--- src/rtl/io_pkg.sv ---
// Shared widths, default depths and pointer sizing for the IO port responder.
// No logic; no latency or backpressure of its own.
package io_pkg;

  localparam int IO_DATA_W   = 16;
  localparam int IO_TX_DEPTH = 4;
  localparam int IO_RX_DEPTH = 4;

  function automatic int ptr_w(input int depth);
    return (depth <= 2) ? 1 : $clog2(depth);
  endfunction

endpackage

--- src/rtl/io_sync_fifo.sv ---
// Single-clock FWFT FIFO: a pushed word is on dout the cycle after the push.
// Push is refused when full unless a pop lands in the same cycle; pop is ignored when empty.
import io_pkg::*;

module io_sync_fifo #(
  parameter int WIDTH = 16,
  parameter int DEPTH = 4,
  localparam int PW = ptr_w(DEPTH),
  localparam int CW = PW + 1
) (
  input  logic             clk,
  input  logic             rst_n,
  input  logic             push,
  input  logic             pop,
  input  logic [WIDTH-1:0] din,
  output logic [WIDTH-1:0] dout,
  output logic [CW-1:0]    count,
  output logic             full,
  output logic             empty
);

  logic [WIDTH-1:0] mem [DEPTH];
  logic [PW-1:0]    wr_ptr;
  logic [PW-1:0]    rd_ptr;
  logic             push_ok;
  logic             pop_ok;

  assign empty   = (count == '0);
  assign full    = (count == CW'(DEPTH));
  assign pop_ok  = pop && !empty;
  assign push_ok = push && (!full || pop_ok);

  // Forced to zero when empty so stale storage never leaks onto the bus.
  assign dout = empty ? '0 : mem[rd_ptr];

  always_ff @(posedge clk) begin
    if (push_ok) begin
      mem[wr_ptr] <= din;
    end
  end

  // Pointers wrap naturally because DEPTH is a power of two.
  always_ff @(posedge clk or negedge rst_n) begin
    if (!rst_n) begin
      wr_ptr <= '0;
      rd_ptr <= '0;
      count  <= '0;
    end else begin
      if (push_ok) begin
        wr_ptr <= wr_ptr + PW'(1);
      end
      if (pop_ok) begin
        rd_ptr <= rd_ptr + PW'(1);
      end
      case ({push_ok, pop_ok})
        2'b10:   count <= count + CW'(1);
        2'b01:   count <= count - CW'(1);
        default: count <= count;
      endcase
    end
  end

endmodule

--- src/rtl/io_port_responder.sv ---
// Far end of the CPU IN/OUT port pair: OUT words to the TX FIFO, external words via the RX FIFO to IN; FWFT, one-cycle latency.
// Backpressure: ext_rx_ready drops when RX is full; OUT while TX is full is dropped and flagged, IN while RX is empty is flagged.
import io_pkg::*;

module io_port_responder #(
  parameter int DATA_W   = IO_DATA_W,
  parameter int TX_DEPTH = IO_TX_DEPTH,
  parameter int RX_DEPTH = IO_RX_DEPTH,
  localparam int TX_CW = ptr_w(TX_DEPTH) + 1,
  localparam int RX_CW = ptr_w(RX_DEPTH) + 1
) (
  input  logic              clk,
  input  logic              reset,
  input  logic [DATA_W-1:0] cpu_out_data,
  input  logic              cpu_out_we,
  output logic [DATA_W-1:0] cpu_in_data,
  input  logic              cpu_in_re,
  output logic              cpu_in_valid,
  output logic [DATA_W-1:0] ext_tx_data,
  output logic              ext_tx_valid,
  input  logic              ext_tx_ready,
  input  logic [DATA_W-1:0] ext_rx_data,
  input  logic              ext_rx_valid,
  output logic              ext_rx_ready,
  output logic              tx_full,
  input  logic              err_clr,
  output logic              tx_overflow,
  output logic              rx_underrun
);

  logic [TX_CW-1:0]  tx_count;
  logic              tx_empty;
  logic              tx_pop;
  logic [RX_CW-1:0]  rx_count;
  logic              rx_empty;
  logic              rx_full;
  logic              rx_push;
  logic              rx_pop;
  logic [DATA_W-1:0] rx_head;
  logic [DATA_W-1:0] last_rd;
  logic              tx_drop;
  logic              rx_starve;

  assign ext_tx_valid = !tx_empty;
  assign tx_pop       = ext_tx_valid && ext_tx_ready;

  io_sync_fifo #(.WIDTH(DATA_W), .DEPTH(TX_DEPTH)) u_tx_fifo (
    .clk   (clk),
    .rst_n (reset),
    .push  (cpu_out_we),
    .pop   (tx_pop),
    .din   (cpu_out_data),
    .dout  (ext_tx_data),
    .count (tx_count),
    .full  (tx_full),
    .empty (tx_empty)
  );

  // Ready is a pure function of stored occupancy, so it never depends on cpu_in_re.
  assign ext_rx_ready = !rx_full;
  assign rx_push      = ext_rx_valid && ext_rx_ready;
  assign cpu_in_valid = !rx_empty;
  assign rx_pop       = cpu_in_re && !rx_empty;

  io_sync_fifo #(.WIDTH(DATA_W), .DEPTH(RX_DEPTH)) u_rx_fifo (
    .clk   (clk),
    .rst_n (reset),
    .push  (rx_push),
    .pop   (rx_pop),
    .din   (ext_rx_data),
    .dout  (rx_head),
    .count (rx_count),
    .full  (rx_full),
    .empty (rx_empty)
  );

  // With RX drained, the CPU keeps seeing the last word it consumed.
  assign cpu_in_data = rx_empty ? last_rd : rx_head;

  assign tx_drop   = cpu_out_we && (tx_count == TX_CW'(TX_DEPTH)) && !tx_pop;
  assign rx_starve = cpu_in_re && (rx_count == '0);

  always_ff @(posedge clk or negedge reset) begin
    if (!reset) begin
      last_rd     <= '0;
      tx_overflow <= 1'b0;
      rx_underrun <= 1'b0;
    end else begin
      if (rx_pop) begin
        last_rd <= rx_head;
      end
      // A fresh error event outranks a clear in the same cycle.
      tx_overflow <= tx_drop   || (tx_overflow && !err_clr);
      rx_underrun <= rx_starve || (rx_underrun && !err_clr);
    end
  end

endmodule

--- config.mk ---
export PLATFORM = asap7
export DESIGN_NAME = io_port_responder
export DESIGN_NICKNAME = d
export VERILOG_FILES = /design/src/rtl/io_pkg.sv /design/src/rtl/io_sync_fifo.sv /design/src/rtl/io_port_responder.sv
export SDC_FILE = /design/constraint.sdc
export NUM_CORES = 1
export LEC_CHECK = 0
export BUFFER_PORTS_ARGS = -buffer_cell BUFx2_ASAP7_75t_R
export CORE_MARGIN = 1
export CORE_UTILIZATION = 45
export CORNER = BC
export DETAILED_ROUTE_END_ITERATION = 12
export HOLD_SLACK_MARGIN = 6.0
export PLACE_DENSITY_LB_ADDON = 0.05
export SYNTH_ARGS = -nofsm -noshare
export SYNTH_HDL_FRONTEND = slang
export SYNTH_SLANG_ARGS = --single-unit
--- constraint.sdc ---
# times in ps, capacitances in fF
create_clock -name clk -period 380 [get_ports clk]
set_input_delay 38 -clock clk [delete_from_list [all_inputs] [get_ports clk]]
set_output_delay 38 -clock clk [all_outputs]
set_load 5 [all_outputs]
Yosys cells after proc, flatten, opt, wreduce, memory -nomap -nowiden
Memory sizes are Yosys's and may differ from the RTL's. Index checks and enable logic that the tools add are counted.

Register bits: 32. RAM bits: 128. Logic and storage cells: 60. Memories kept: 2.

Add/subtract/negate cells: 8. Eq/ne operators: 6. Muxes and demuxes: 9. Reductions and logical operators: 26.

Memories: u_rx_fifo.mem (words 4, bits a word 16, rd ports 1, clocked after memory_dff 0, write ports 1, line io_sync_fifo.sv:22) `logic [WIDTH-1:0] mem [DEPTH];`; u_tx_fifo.mem (words 4, bits a word 16, rd ports 1, clocked after memory_dff 0, write ports 1, line io_sync_fifo.sv:22).

Operators with widths (number): $mux W16 (3); $logic_and A1 B1 Y1 (12); $pmux W3 S2 (2); $add A2 B1 Y2 const B (4); $add A3 B1 Y3 const B (2); $eq A3 B3 Y1 const B (2); $logic_not A1 Y1 (6); $logic_not A3 Y1 (2); $sub A3 B1 Y3 const B (2); $eq A2 B1 Y1 const B (2); $eq A2 B2 Y1 const B (2); $logic_or A1 B1 Y1 (4); $mux W1 (4); $reduce_bool A2 Y1 (2).

Depth between registers and ports, before layout
Gate-level depths: netlist of the first run.

Depth in word-level cells: 8. Depth in mapped cells: 8. Mapped depth without buffers: 5.

Modules after synthesis
From an unflattened synthesis of the first run, not the netlist that was laid out.

Cell total of the unflattened synthesis: 938. Area, all modules: 120.300 µm².

By module, submodules not included: io_sync_fifo (times used 2, cells an instance 409, area each 52.342 µm², seq. area each 21.316 µm²); io_port_responder (times used 1, cells an instance 120, area each 15.615 µm², seq. area each 6.823 µm²).

Least setup slack after synthesis of the first run
Ideal clock, no wire load.

Path type: register to output. Start point: register u_rx_fifo.rd_ptr[0]. End point: output port cpu_in_data[0]. Arrival: 164.2 ps. Path slack: 177.8 ps. Cell stages (with the launch flop): 7. Cells stage by stage: DFFASRHQNx1 BUFx2 BUFx2 NAND2x1 OA21x2 AO21x1 OA21x2.

Word-level cells in the longest chain between the ends: 3.

Ends and longest elaborated chain: from (decl) (line io_sync_fifo.sv:24) `logic [PW-1:0] rd_ptr;`; from (signal assigned) (line io_sync_fifo.sv:53) `rd_ptr <= rd_ptr + PW'(1);`; $mem_v2 Z4 W16; $mux W16 (line io_sync_fifo.sv:34) `assign dout = empty ? '0 : mem[rd_ptr];`; $mux W16 (line io_port_responder.sv:78) `assign cpu_in_data = rx_empty ? last_rd : rx_head;`; to (decl) (line io_port_responder.sv:16) `output logic [DATA_W-1:0] cpu_in_data,`.

No other way between the ends.

Worst setup path in the final report of the first run
Start point: register u_rx_fifo.count[2]. End point: output port cpu_in_data[15].

Word-level cells in the longest chain between the ends: 3.

Ends and longest elaborated chain: from (decl) (line io_sync_fifo.sv:17) `output logic [CW-1:0] count,`; from (signal assigned) (line io_sync_fifo.sv:56) `2'b10: count <= count + CW'(1);`; from (signal assigned) (line io_sync_fifo.sv:57) `2'b01: count <= count - CW'(1);`; from (signal assigned) (line io_sync_fifo.sv:58) `default: count <= count;`; $logic_not A3 Y1 * (line io_sync_fifo.sv:28) `assign empty = (count == '0);`; $mux W16 (line io_sync_fifo.sv:34); $mux W16 * (line io_port_responder.sv:78).

Mark *: on every way between the ends. The rest lies on a longest branch, timed or not.

==> results of run 1 <==
logic make-up (layout without fill, tap and decap cells):
group | after synthesis | count (layout) | synth area share, %
buffers and inverters | 163 | 285 | 8.331
DFF | 160 | 160 | 44.09
xor gates and xnor gates | 10 | 10 | 1.430
and+or+nand+nor | 259 | 259 | 20.48
other | 1 | 32 | 0.03899
AOI/OAI and AO/OA | 281 | 281 | 25.63
where the power goes:
group | leakage [nW] | switching [mW] | total (mW) | internal (mW)
clock | 6.13 | 0.263 | 0.710 | 0.447
combinational | 45.9 | 1.11 | 2.17 | 1.06
sequential | 23.1 | 0.242 | 1.44 | 1.20
area by class of cell:
| cell class | instances | area (um2) |
|---|---|---|
| inverter | 98 | 4.301 |
| sequential | 160 | 49.46 |
| clock inverter | 6 | 0.8019 |
| multi-input combinational | 550 | 53.33 |
| fill | 1281 | 116.0 |
| clock buffer | 25 | 5.817 |
| timing repair buffer | 156 | 11.63 |
| tie | 32 | 1.400 |
| tap | 116 | 3.383 |
worst max-delay path: cells and delay by family (launching register included):
| family | cells | cell delay [ps] |
|---|---|---|
| AND/OR/NAND/NOR | 2 | 80 |
| AO/OA/AOI/OAI | 1 | 13 |
| buffers and inverters | 2 | 52 |
| flip-flops | 1 | 62 |
metrics by stage:
stage                     utilization [%]  instance area [um2]  cells  hold slack [ps]
after CTS                           52.79                129.9   1140            6.119
after global routing                52.88                130.1   1143            6.203
final                               52.88                130.1   1143            8.193
after floorplan                         -                113.5    905            21.10
after global placement              48.12                118.4   1042            37.36
after detailed placement            48.12                118.4   1042            38.36
flip-flops by register name, summed over array words and instances, names as in the netlist:
name / flops
u_tx_fifo.mem: 64
u_rx_fifo.mem: 64
tx_overflow: 1
u_rx_fifo.rd_ptr: 2
rx_underrun: 1
u_tx_fifo.rd_ptr: 2
u_tx_fifo.wr_ptr: 2
u_rx_fifo.wr_ptr: 2
u_rx_fifo.count: 3
u_tx_fifo.count: 3
last_rd: 16
per-layer routing:
layer  vias to the layer above  wire [um]  global-route usage, %
M1                        3140          -                      -
M2                        4362       1072                  23.64
M3                         398       1092                  17.38
M4                          53        186                  2.358
M5                           0         42                  1.680
M6                           0          0                      0
M7                           -          0                      0
cell usage after synthesis, drive strengths merged (2+ instances only):
master | count | share of area [%]
NOR2 | 38 | 3.0
AND3 | 53 | 4.1
OR3 | 22 | 1.7
AOI21 | 4 | 0.42
OA21 | 115 | 10
XNOR2 | 7 | 1.0
AND2 | 6 | 0.52
DFFHQN | 128 | 33
OAI21 | 3 | 0.31
NAND2 | 137 | 11
OA211 | 53 | 5.5
DFFASRHQN | 32 | 11
BUF | 65 | 4.5
AO21 | 99 | 7.9
INV | 98 | 3.8
XOR2 | 3 | 0.43
AO211 | 2 | 0.42
how the worst max path moves through the flow:
stage	slack (ps)	endpoint	startpoint	depth (start not counted)
3_3_place_gp	113	u_rx_fifo.rd_ptr[0]	u_rx_fifo.count[2]	4
5_1_grt	47	cpu_in_data[15]	u_rx_fifo.count[2]	5
2_1_floorplan	178	cpu_in_data[0]	u_rx_fifo.rd_ptr[0]	6
3_5_place_dp	110	u_rx_fifo.rd_ptr[0]	u_rx_fifo.count[2]	4
4_1_cts	60	cpu_in_data[7]	u_rx_fifo.count[2]	5
6_report	60	cpu_in_data[15]	u_rx_fifo.count[2]	5
what timing repair did:
item                                    CTS  global route
endpoints found under the hold margin   145             5
hold buffers                             67             3
endpoints found under the setup margin    0             0
gates resized for setup                   0             0
setup buffers                             0             0
==> out/metrics.csv, run 1 <==
metric;value;unit
outcome;finished, final reports clean;
most frequent cells in the layout;BUFx2 (148), NAND2x1 (135), DFFHQNx1 (128), OA21x2 (115), INVx1 (97);
H-tree depth;4;
cell count after synthesis;874;
largest net degree at the start of global routing;66;
hold depth;3;
PD cells;33220;nW/um2
Slew HR;59.44;%
kind of critical path;reg -> out;
Routed WL;2393;um
GR Util All Layers;9.180;%
slowest cell on the critical path;AND3x1;
Die Area;316.4;um2
Main synth FF type;DFFHQNx1;
core area;246.1;um2
DR iter-0 viols;142;
Arr. time, crit path;282;ps
HP Start;ext_rx_data[1];
vias in the first global route;7352;
MaxCap Viol Count;0;
worst-path cell chain;AND3x1 -> BUFx6f -> NAND2x1 -> OA21x2 -> BUFx2;
clk root buf;BUFx4;
worst vdd ir;10.21;mV
Worst setup EP type;primary output;
Diodes inserted;0;
share of cells above drive strength 1;37.88;%
minimum clock period;319.9;ps
Synth cell types;33;
HP Class;in -> reg;
most common cell after layout, fill and taps aside;BUFx2;
Leakage Power;75.15;nW
R2R setup slack;106;ps
die width;17.79;um
Final period util;84.18;%
Clock Latency Late Sink;63;ps
final slew viol count;0;
Worst Reg-to-Reg Cells;4;
vias per cell;6.958;
fraction of registers with async set/reset;20.00;%
Detailed Place HPWL;1531;um
clock slew seen by the registers of the worst setup and hold paths;13;ps
synthesized area per cell;0.1284;um2
setup violators final;0;
startpoint types;flip-flop;
CTS buffer count;17;
TritonRoute pass-1 iters;4;
slew of the pin with the lowest slew margin;129.8;ps
GRT Residual Overflow;0;
r2r endpoint;u_rx_fifo.rd_ptr[0];
post-route setup TNS;0;ps
drt wl/cell;2.094;um
Vias;7953;
crit path max fanout;19;
P&R area growth vs syn;16.00;%
net total in the final layout;1054;
Starting Density;45.59;%
Die H;17.79;um
Final Power;4.323;mW
synthesized flop and latch total;160;
CTS tree;done;
Mapped Area;112.2;um2
Core Rows;58;
RSZ-0062 raised after global routing;false;
setup slack after layout;60.10;ps
WHS Endpoint;u_rx_fifo.mem[3][1];
# IOs;77;
global-route wire length before repair;3743;um
post-route ant nets;0;
CTS sink count;160;
gpl congestion;0.5433;
Final Hold Viols;0;
Req. time, crit path;342;ps
Synth Warn #;1;
input/output buffers;76;
# DRC;0;
CTS Buffer Depth;2;
Post-Route Skew;4.486;ps
register area share after synthesis;44.09;%
slowest cell delay on critical path;72;ps
Setup WS pre-CTS;109.8;ps
Reg2Reg Launch Point;u_rx_fifo.count[2];
Fmax;3126;MHz
Power figures use the tool's default switching activity.
==> run 2, diff against run 1 <==
--- a/config.mk
+++ b/config.mk
@@ -5,6 +5,7 @@
 export SDC_FILE = /design/constraint.sdc
 export NUM_CORES = 1
 export LEC_CHECK = 0
+export ABC_AREA = 1
 export BUFFER_PORTS_ARGS = -buffer_cell BUFx2_ASAP7_75t_R
 export CORE_MARGIN = 1
 export CORE_UTILIZATION = 45
==> constraint.sdc (replaced) <==
# times in ps, capacitances in fF
create_clock -name clk -period 305 [get_ports clk]
set_input_delay 30.5 -clock clk [delete_from_list [all_inputs] [get_ports clk]]
set_output_delay 30.5 -clock clk [all_outputs]
set_load 5 [all_outputs]
==> run 2 against run 1 <==
Register-to-register slack got worse by 43 ps. Power grew 22%. Utilization increased by 1.8 points. Largest cell class unchanged. Critical path depth grew 1. Die area is 0.72% lower.
==> out/metrics.csv, run 2 <==
metric;value;unit
global-route wire length before repair;3324;um
CTS sink count;160;
largest net degree at the start of global routing;66;
synth top area cells;DFFHQNx1 (34%), AO21x1 (11%), DFFASRHQNx1 (11%);
Mapped Area;111.3;um2
HP Class;in -> reg;
RSZ-0062 raised after global routing;false;
clock slew seen by the registers of the worst setup and hold paths;14;ps
P&R area growth vs syn;18.50;%
Final Instance Area;131.8;um2
most common cell in the netlist;AO21x1;
vias per cell;6.477;
Detailed Place HPWL;1400;um
clk root buf;BUFx4;
Leakage Power;71.96;nW
Final Power;5.261;mW
startpoint types;flip-flop;
minimum clock period;299.1;ps
net total in the final layout;1057;
slowest cell on the critical path;DFFASRHQNx1;
synthesized flop and latch total;160;
Yosys top cell area share;33.55;%
core area;241.0;um2
# IOs;77;
Final period util;98.06;%
post-route ant nets;0;
Synth cell types;27;
Fill cells;1330;
vias in the first global route;7135;
Clock Latency Late Sink;63;ps
Top Registers;u_rx_fifo.mem (64), u_tx_fifo.mem (64), last_rd (16);
die width;17.72;um
Starting Density;46.16;%
CTS buffer count;17;
Worst setup EP type;primary output;
worst vdd ir;12.69;mV
TritonRoute pass-1 iters;6;
Core Rows;57;
setup violators final;0;
# DRC;0;
register area share after synthesis;44.45;%
Req. time, crit path;275;ps
Fmax;3344;MHz
final slew viol count;0;
MaxCap Viol Count;0;
GRT Residual Overflow;0;
cell count after synthesis;841;
most common cell after layout, fill and taps aside;BUFx2;
Die Area;314.1;um2
Die H;17.72;um
Diodes inserted;0;
Slew HR;56.71;%
gpl congestion;0.5482;
placed insts;1027;
most frequent CP cell;AO21x1;
crit path max fanout;65;
Final Hold Viols;0;
worst-path cell chain;BUFx8 -> AO21x1 -> NAND2x1 -> NOR2x1 -> AO21x1 -> BUFx2;
outcome;finished, final reports clean;
GR Util All Layers;7.935;%
top cells by instance count after synthesis;AO21x1 (146), DFFHQNx1 (128), NAND2x1 (110);
slew of the pin with the lowest slew margin;138.5;ps
CTS tree;done;
Post-Route Skew;4.349;ps
most frequent cells in the layout;BUFx2 (162), AO21x1 (146), DFFHQNx1 (128), NAND2x1 (110), NOR2x1 (84);
Routed WL;2026;um
Vias;7416;
PD cells;39900;nW/um2
Buf/Inv on CP;2;
synthesized area per cell;0.1323;um2
post-route setup TNS;0;ps
Main synth FF type;DFFHQNx1;
DR iter-0 viols;109;
crit-path leading delay family;compound AO/OA/AOI/OAI gates;
CTS Buffer Depth;2;
H-tree depth;4;
Synth Warn #;1;
drt wl/cell;1.769;um
input/output buffers;76;
Arr. time, crit path;269;ps
fraction of registers with async set/reset;20.00;%
share of cells above drive strength 1;26.77;%
cell taking the most area after synthesis;DFFHQNx1;
kind of critical path;reg -> out;
slowest cell delay on critical path;40;ps
placed cell area;118.8;um2
non-filler cells, final;1145;
[run 2: cell types whose count changed after synthesis, sizes merged, moves of 47 or more]
cell   delta
OA211    -53
AO21     +47
OAI21    +80
NOR2     +49
OA21     -80
AND3     -50
[run 2: final timing paths]
path | cells after the start | from | end | slack [ps]
min | 5 | cpu_out_data[6] | u_tx_fifo.mem[3][6] | 8
min in group asynchronous | 4 | reset | last_rd[7] | 14
min reg2reg | 1 | u_tx_fifo.mem[1][5] | u_tx_fifo.mem[1][5] | 35
max reg2reg | 7 | u_tx_fifo.count[0] | u_tx_fifo.mem[0][13] | 62
max | 6 | u_rx_fifo.rd_ptr[1] | cpu_in_data[1] | 6
max in group asynchronous | 4 | reset | u_tx_fifo.wr_ptr[1] | 258
[run 2: layer usage]
metal | part of all wire [%] | wire (um) | global-route usage (%)
M7 | 0 | 0 | 0
M6 | 0 | 0 | 0
M5 | 2.2 | 45 | 1.768
M4 | 5.9 | 120 | 2.166
M3 | 46 | 935 | 14.89
M2 | 46 | 925 | 20.09
[run 2: repair_timing]
action / CTS / global route
resized for setup: 0 / 3
hold buffers: 84 / 2
endpoints found under the setup margin: 0 / 12
endpoints found under the hold margin: 165 / 4
setup buffers: 0 / 0
[run 2: metrics by stage]
stage	worst slack (ps)	util (%)	hold WS [ps]
5_1_grt	0.1199	54.71	6.145
6_report	5.921	54.71	8.088
3_3_place_gp	67.73	49.29	35.13
2_1_floorplan	87.98	-	13.60
3_5_place_dp	63.63	49.29	35.48
4_1_cts	5.418	54.60	6.012
[run 2: layout make-up]
| type | instances | area, um2 | share of cell area, % |
|---|---|---|---|
| multi-input combinational | 542 | 53.49 | 40.57 |
| clock buffer | 24 | 5.584 | 4.235 |
| tap | 114 | 3.324 | 2.521 |
| clock inverter | 8 | 1.094 | 0.8294 |
| sequential | 160 | 49.46 | 37.51 |
| tie | 32 | 1.400 | 1.062 |
| inverter | 84 | 3.703 | 2.809 |
| timing repair buffer | 181 | 13.79 | 10.46 |
[run 2: report_power, final]
group | internal, mW | leakage (nW) | total (mW) | switching [mW]
clock | 0.543 | 6.16 | 0.888 | 0.345
combinational | 1.12 | 43.0 | 2.62 | 1.50
sequential | 1.48 | 22.8 | 1.75 | 0.271
total | 3.15 | 72.0 | 5.26 | 2.12
[run 2: logic make-up (layout without fill, tap and decap cells)]
kind of cell,count (synthesis),in the layout,synth area share (%)
buf+inv,138,297,7.483
simple gates,215,215,17.57
xor+xnor,11,11,1.586
flops,160,160,44.45
compound gates,316,316,28.87
other cells,1,32,0.03931
[run 2: worst min-delay path, stage by stage]
cell and delay, ps:
BUFx2 10, BUFx2 12, BUFx2 16, NOR2x1 9, AOI21x1 6
==> run 3, diff against run 2 <==
--- a/config.mk
+++ b/config.mk
@@ -5,7 +5,6 @@
 export SDC_FILE = /design/constraint.sdc
 export NUM_CORES = 1
 export LEC_CHECK = 0
-export ABC_AREA = 1
 export BUFFER_PORTS_ARGS = -buffer_cell BUFx2_ASAP7_75t_R
 export CORE_MARGIN = 1
 export CORE_UTILIZATION = 45
==> run 3 against run 2 <==
Combinational power increased by 3%. Sequential power increased by 2%. Power decreased by 0.27%. Count of clock-buffer cells in the layout decreased by 2. Critical path depth decreased by 1. Non-clock buffer count increased by 4. Utilization decreased by 1.5 points. Setup slack improved by 1.6 ps. Die area increased by 0.72%. Design area decreased by 0.77%. Global-route usage increased by 1.2 points. Critical path type unchanged. Critical endpoint is now cpu_in_data[9]. Highest routed layer unchanged.
==> out/metrics.csv, run 3 (same netlist as run 1, synthesis figures left out) <==
metric;value;unit
outcome;finished, final reports clean;
slew of the pin with the lowest slew margin;122.9;ps
Final Power;5.247;mW
routed length on M2;1075;um
Slew HR;61.58;%
post-route ant nets;0;
minimum clock period;297.5;ps
global-route wire length before repair;3744;um
DR iter-0 viols;165;
P&R area growth vs syn;16.62;%
kind of critical path;reg -> out;
RSZ-0062 raised after global routing;false;
Starting Density;45.59;%
gpl congestion;0.5442;
TritonRoute pass-1 iters;3;
setup violators final;0;
GRT Residual Overflow;0;
GR Util All Layers;9.107;%
die width;17.79;um
# IOs;77;
clock slew seen by the registers of the worst setup and hold paths;14;ps
H-tree depth;4;
Worst setup EP type;primary output;
Post-Route Skew;4.404;ps
MaxCap Viol Count;0;
crit path max fanout;51;
Arr. time, crit path;267;ps
final slew viol count;0;
vias in the first global route;7394;
# DRC;0;
Die H;17.79;um
Fin Hold WS;4.439;ps
CTS Buffer Depth;2;
drt wl/cell;2.045;um
HP Class;in -> async;
most frequent cells in the layout;BUFx2 (175), NAND2x1 (135), DFFHQNx1 (128), OA21x2 (115), INVx1 (97);
Clock Latency Late Sink;63;ps
R2R setup slack;73;ps
Routed WL;2397;um
Diodes inserted;0;
Vias;8113;
worst vdd ir;14.82;mV
Final Util;53.16;%
Worst Reg-to-Reg Cells;4;
Top Registers;u_rx_fifo.mem (64), u_tx_fifo.mem (64), last_rd (16);
Final period util;97.53;%
Req. time, crit path;275;ps
Leakage Power;75.09;nW
most common cell after layout, fill and taps aside;BUFx2;
Final Hold Viols;0;
CTS buffer count;17;
PD cells;40110;nW/um2
M4 WL;183;um
post-route setup TNS;0;ps
Detailed Place HPWL;1511;um
CTS sink count;160;
startpoint types;flip-flop;
largest net degree at the start of global routing;66;
Fill cells;1288;
Fmax;3362;MHz
CTS tree;done;
net total in the final layout;1083;
Core Rows;58;
share of cells above drive strength 1;39.58;%
vias per cell;6.922;
clk root buf;BUFx4;
input/output buffers;76;
M3 wire length;1088;um
core area;246.1;um2
Die Area;316.4;um2
==> run 3: cell count changes in the layout (fill, tap and decap cells not counted), sizes merged, moves of 47 or more <==
cell   change
OA21      +80
OAI21     -80
OA211     +53
AND3      +50
NOR2      -49
AO21      -47
==> run 3: worst paths after layout <==
kind,startpoint,endpoint
min in group clk,ext_rx_data[0],u_rx_fifo.mem[1][0]
hold / removal,reset,last_rd[12]
max in group asynchronous,reset,u_rx_fifo.count[2]
hold reg to reg,u_rx_fifo.mem[2][13],u_rx_fifo.mem[2][13]
setup / recovery,u_rx_fifo.rd_ptr[0],cpu_in_data[9]
setup reg to reg,u_rx_fifo.count[2],u_rx_fifo.rd_ptr[0]
==> run 3: worst max-delay path, stage by stage (launching register included) <==
cell and delay (ps):
DFFASRHQNx1 43, BUFx4 48, OA211x2 40, AO21x1 22, OA21x2 20, BUFx2 19
==> run 3: cell type report <==
cell class	count	area (um2)	area share (%)
clock inverters	9	0.8894	0.6798
inverters	98	4.301	3.288
repair buffers	185	13.72	10.49
tie cells	32	1.400	1.070
well taps	116	3.383	2.586
flip-flops and latches	160	49.46	37.80
clock buffers	22	4.345	3.321
multi-input cells	550	53.33	40.77
==> run 3: report_power, final <==
| part | internal (mW) | switching (mW) |
|---|---|---|
| sequential | 1.49 | 0.291 |
| clock | 0.418 | 0.330 |
| combinational | 1.32 | 1.39 |
==> run 3: through the flow <==
step,cell area [um2],worst slack [ps],cells
after floorplan,113.5,110.3,905
after global placement,118.4,73.88,1043
after detailed placement,118.4,74.39,1043
after CTS,130.1,6.261,1162
after global routing,130.8,0.5380,1172
final,130.8,7.527,1172
==> run 3: routing by layer <==
layer	GRT usage [%]	part of all wire (%)	up-vias
M6	0	0	0
M5	2.021	2.0	0
M4	2.199	7.6	60
M3	17.11	45	395
M2	23.43	45	4460
M1	-	-	3198
M7	0	0	-
==> run 3: what timing repair did <==
action                                  in CTS  in global routing
endpoints found under the hold margin      166                 10
setup buffers                                0                  0
hold buffers                                88                 10
resized for setup                            0                  1
endpoints found under the setup margin       0                  7
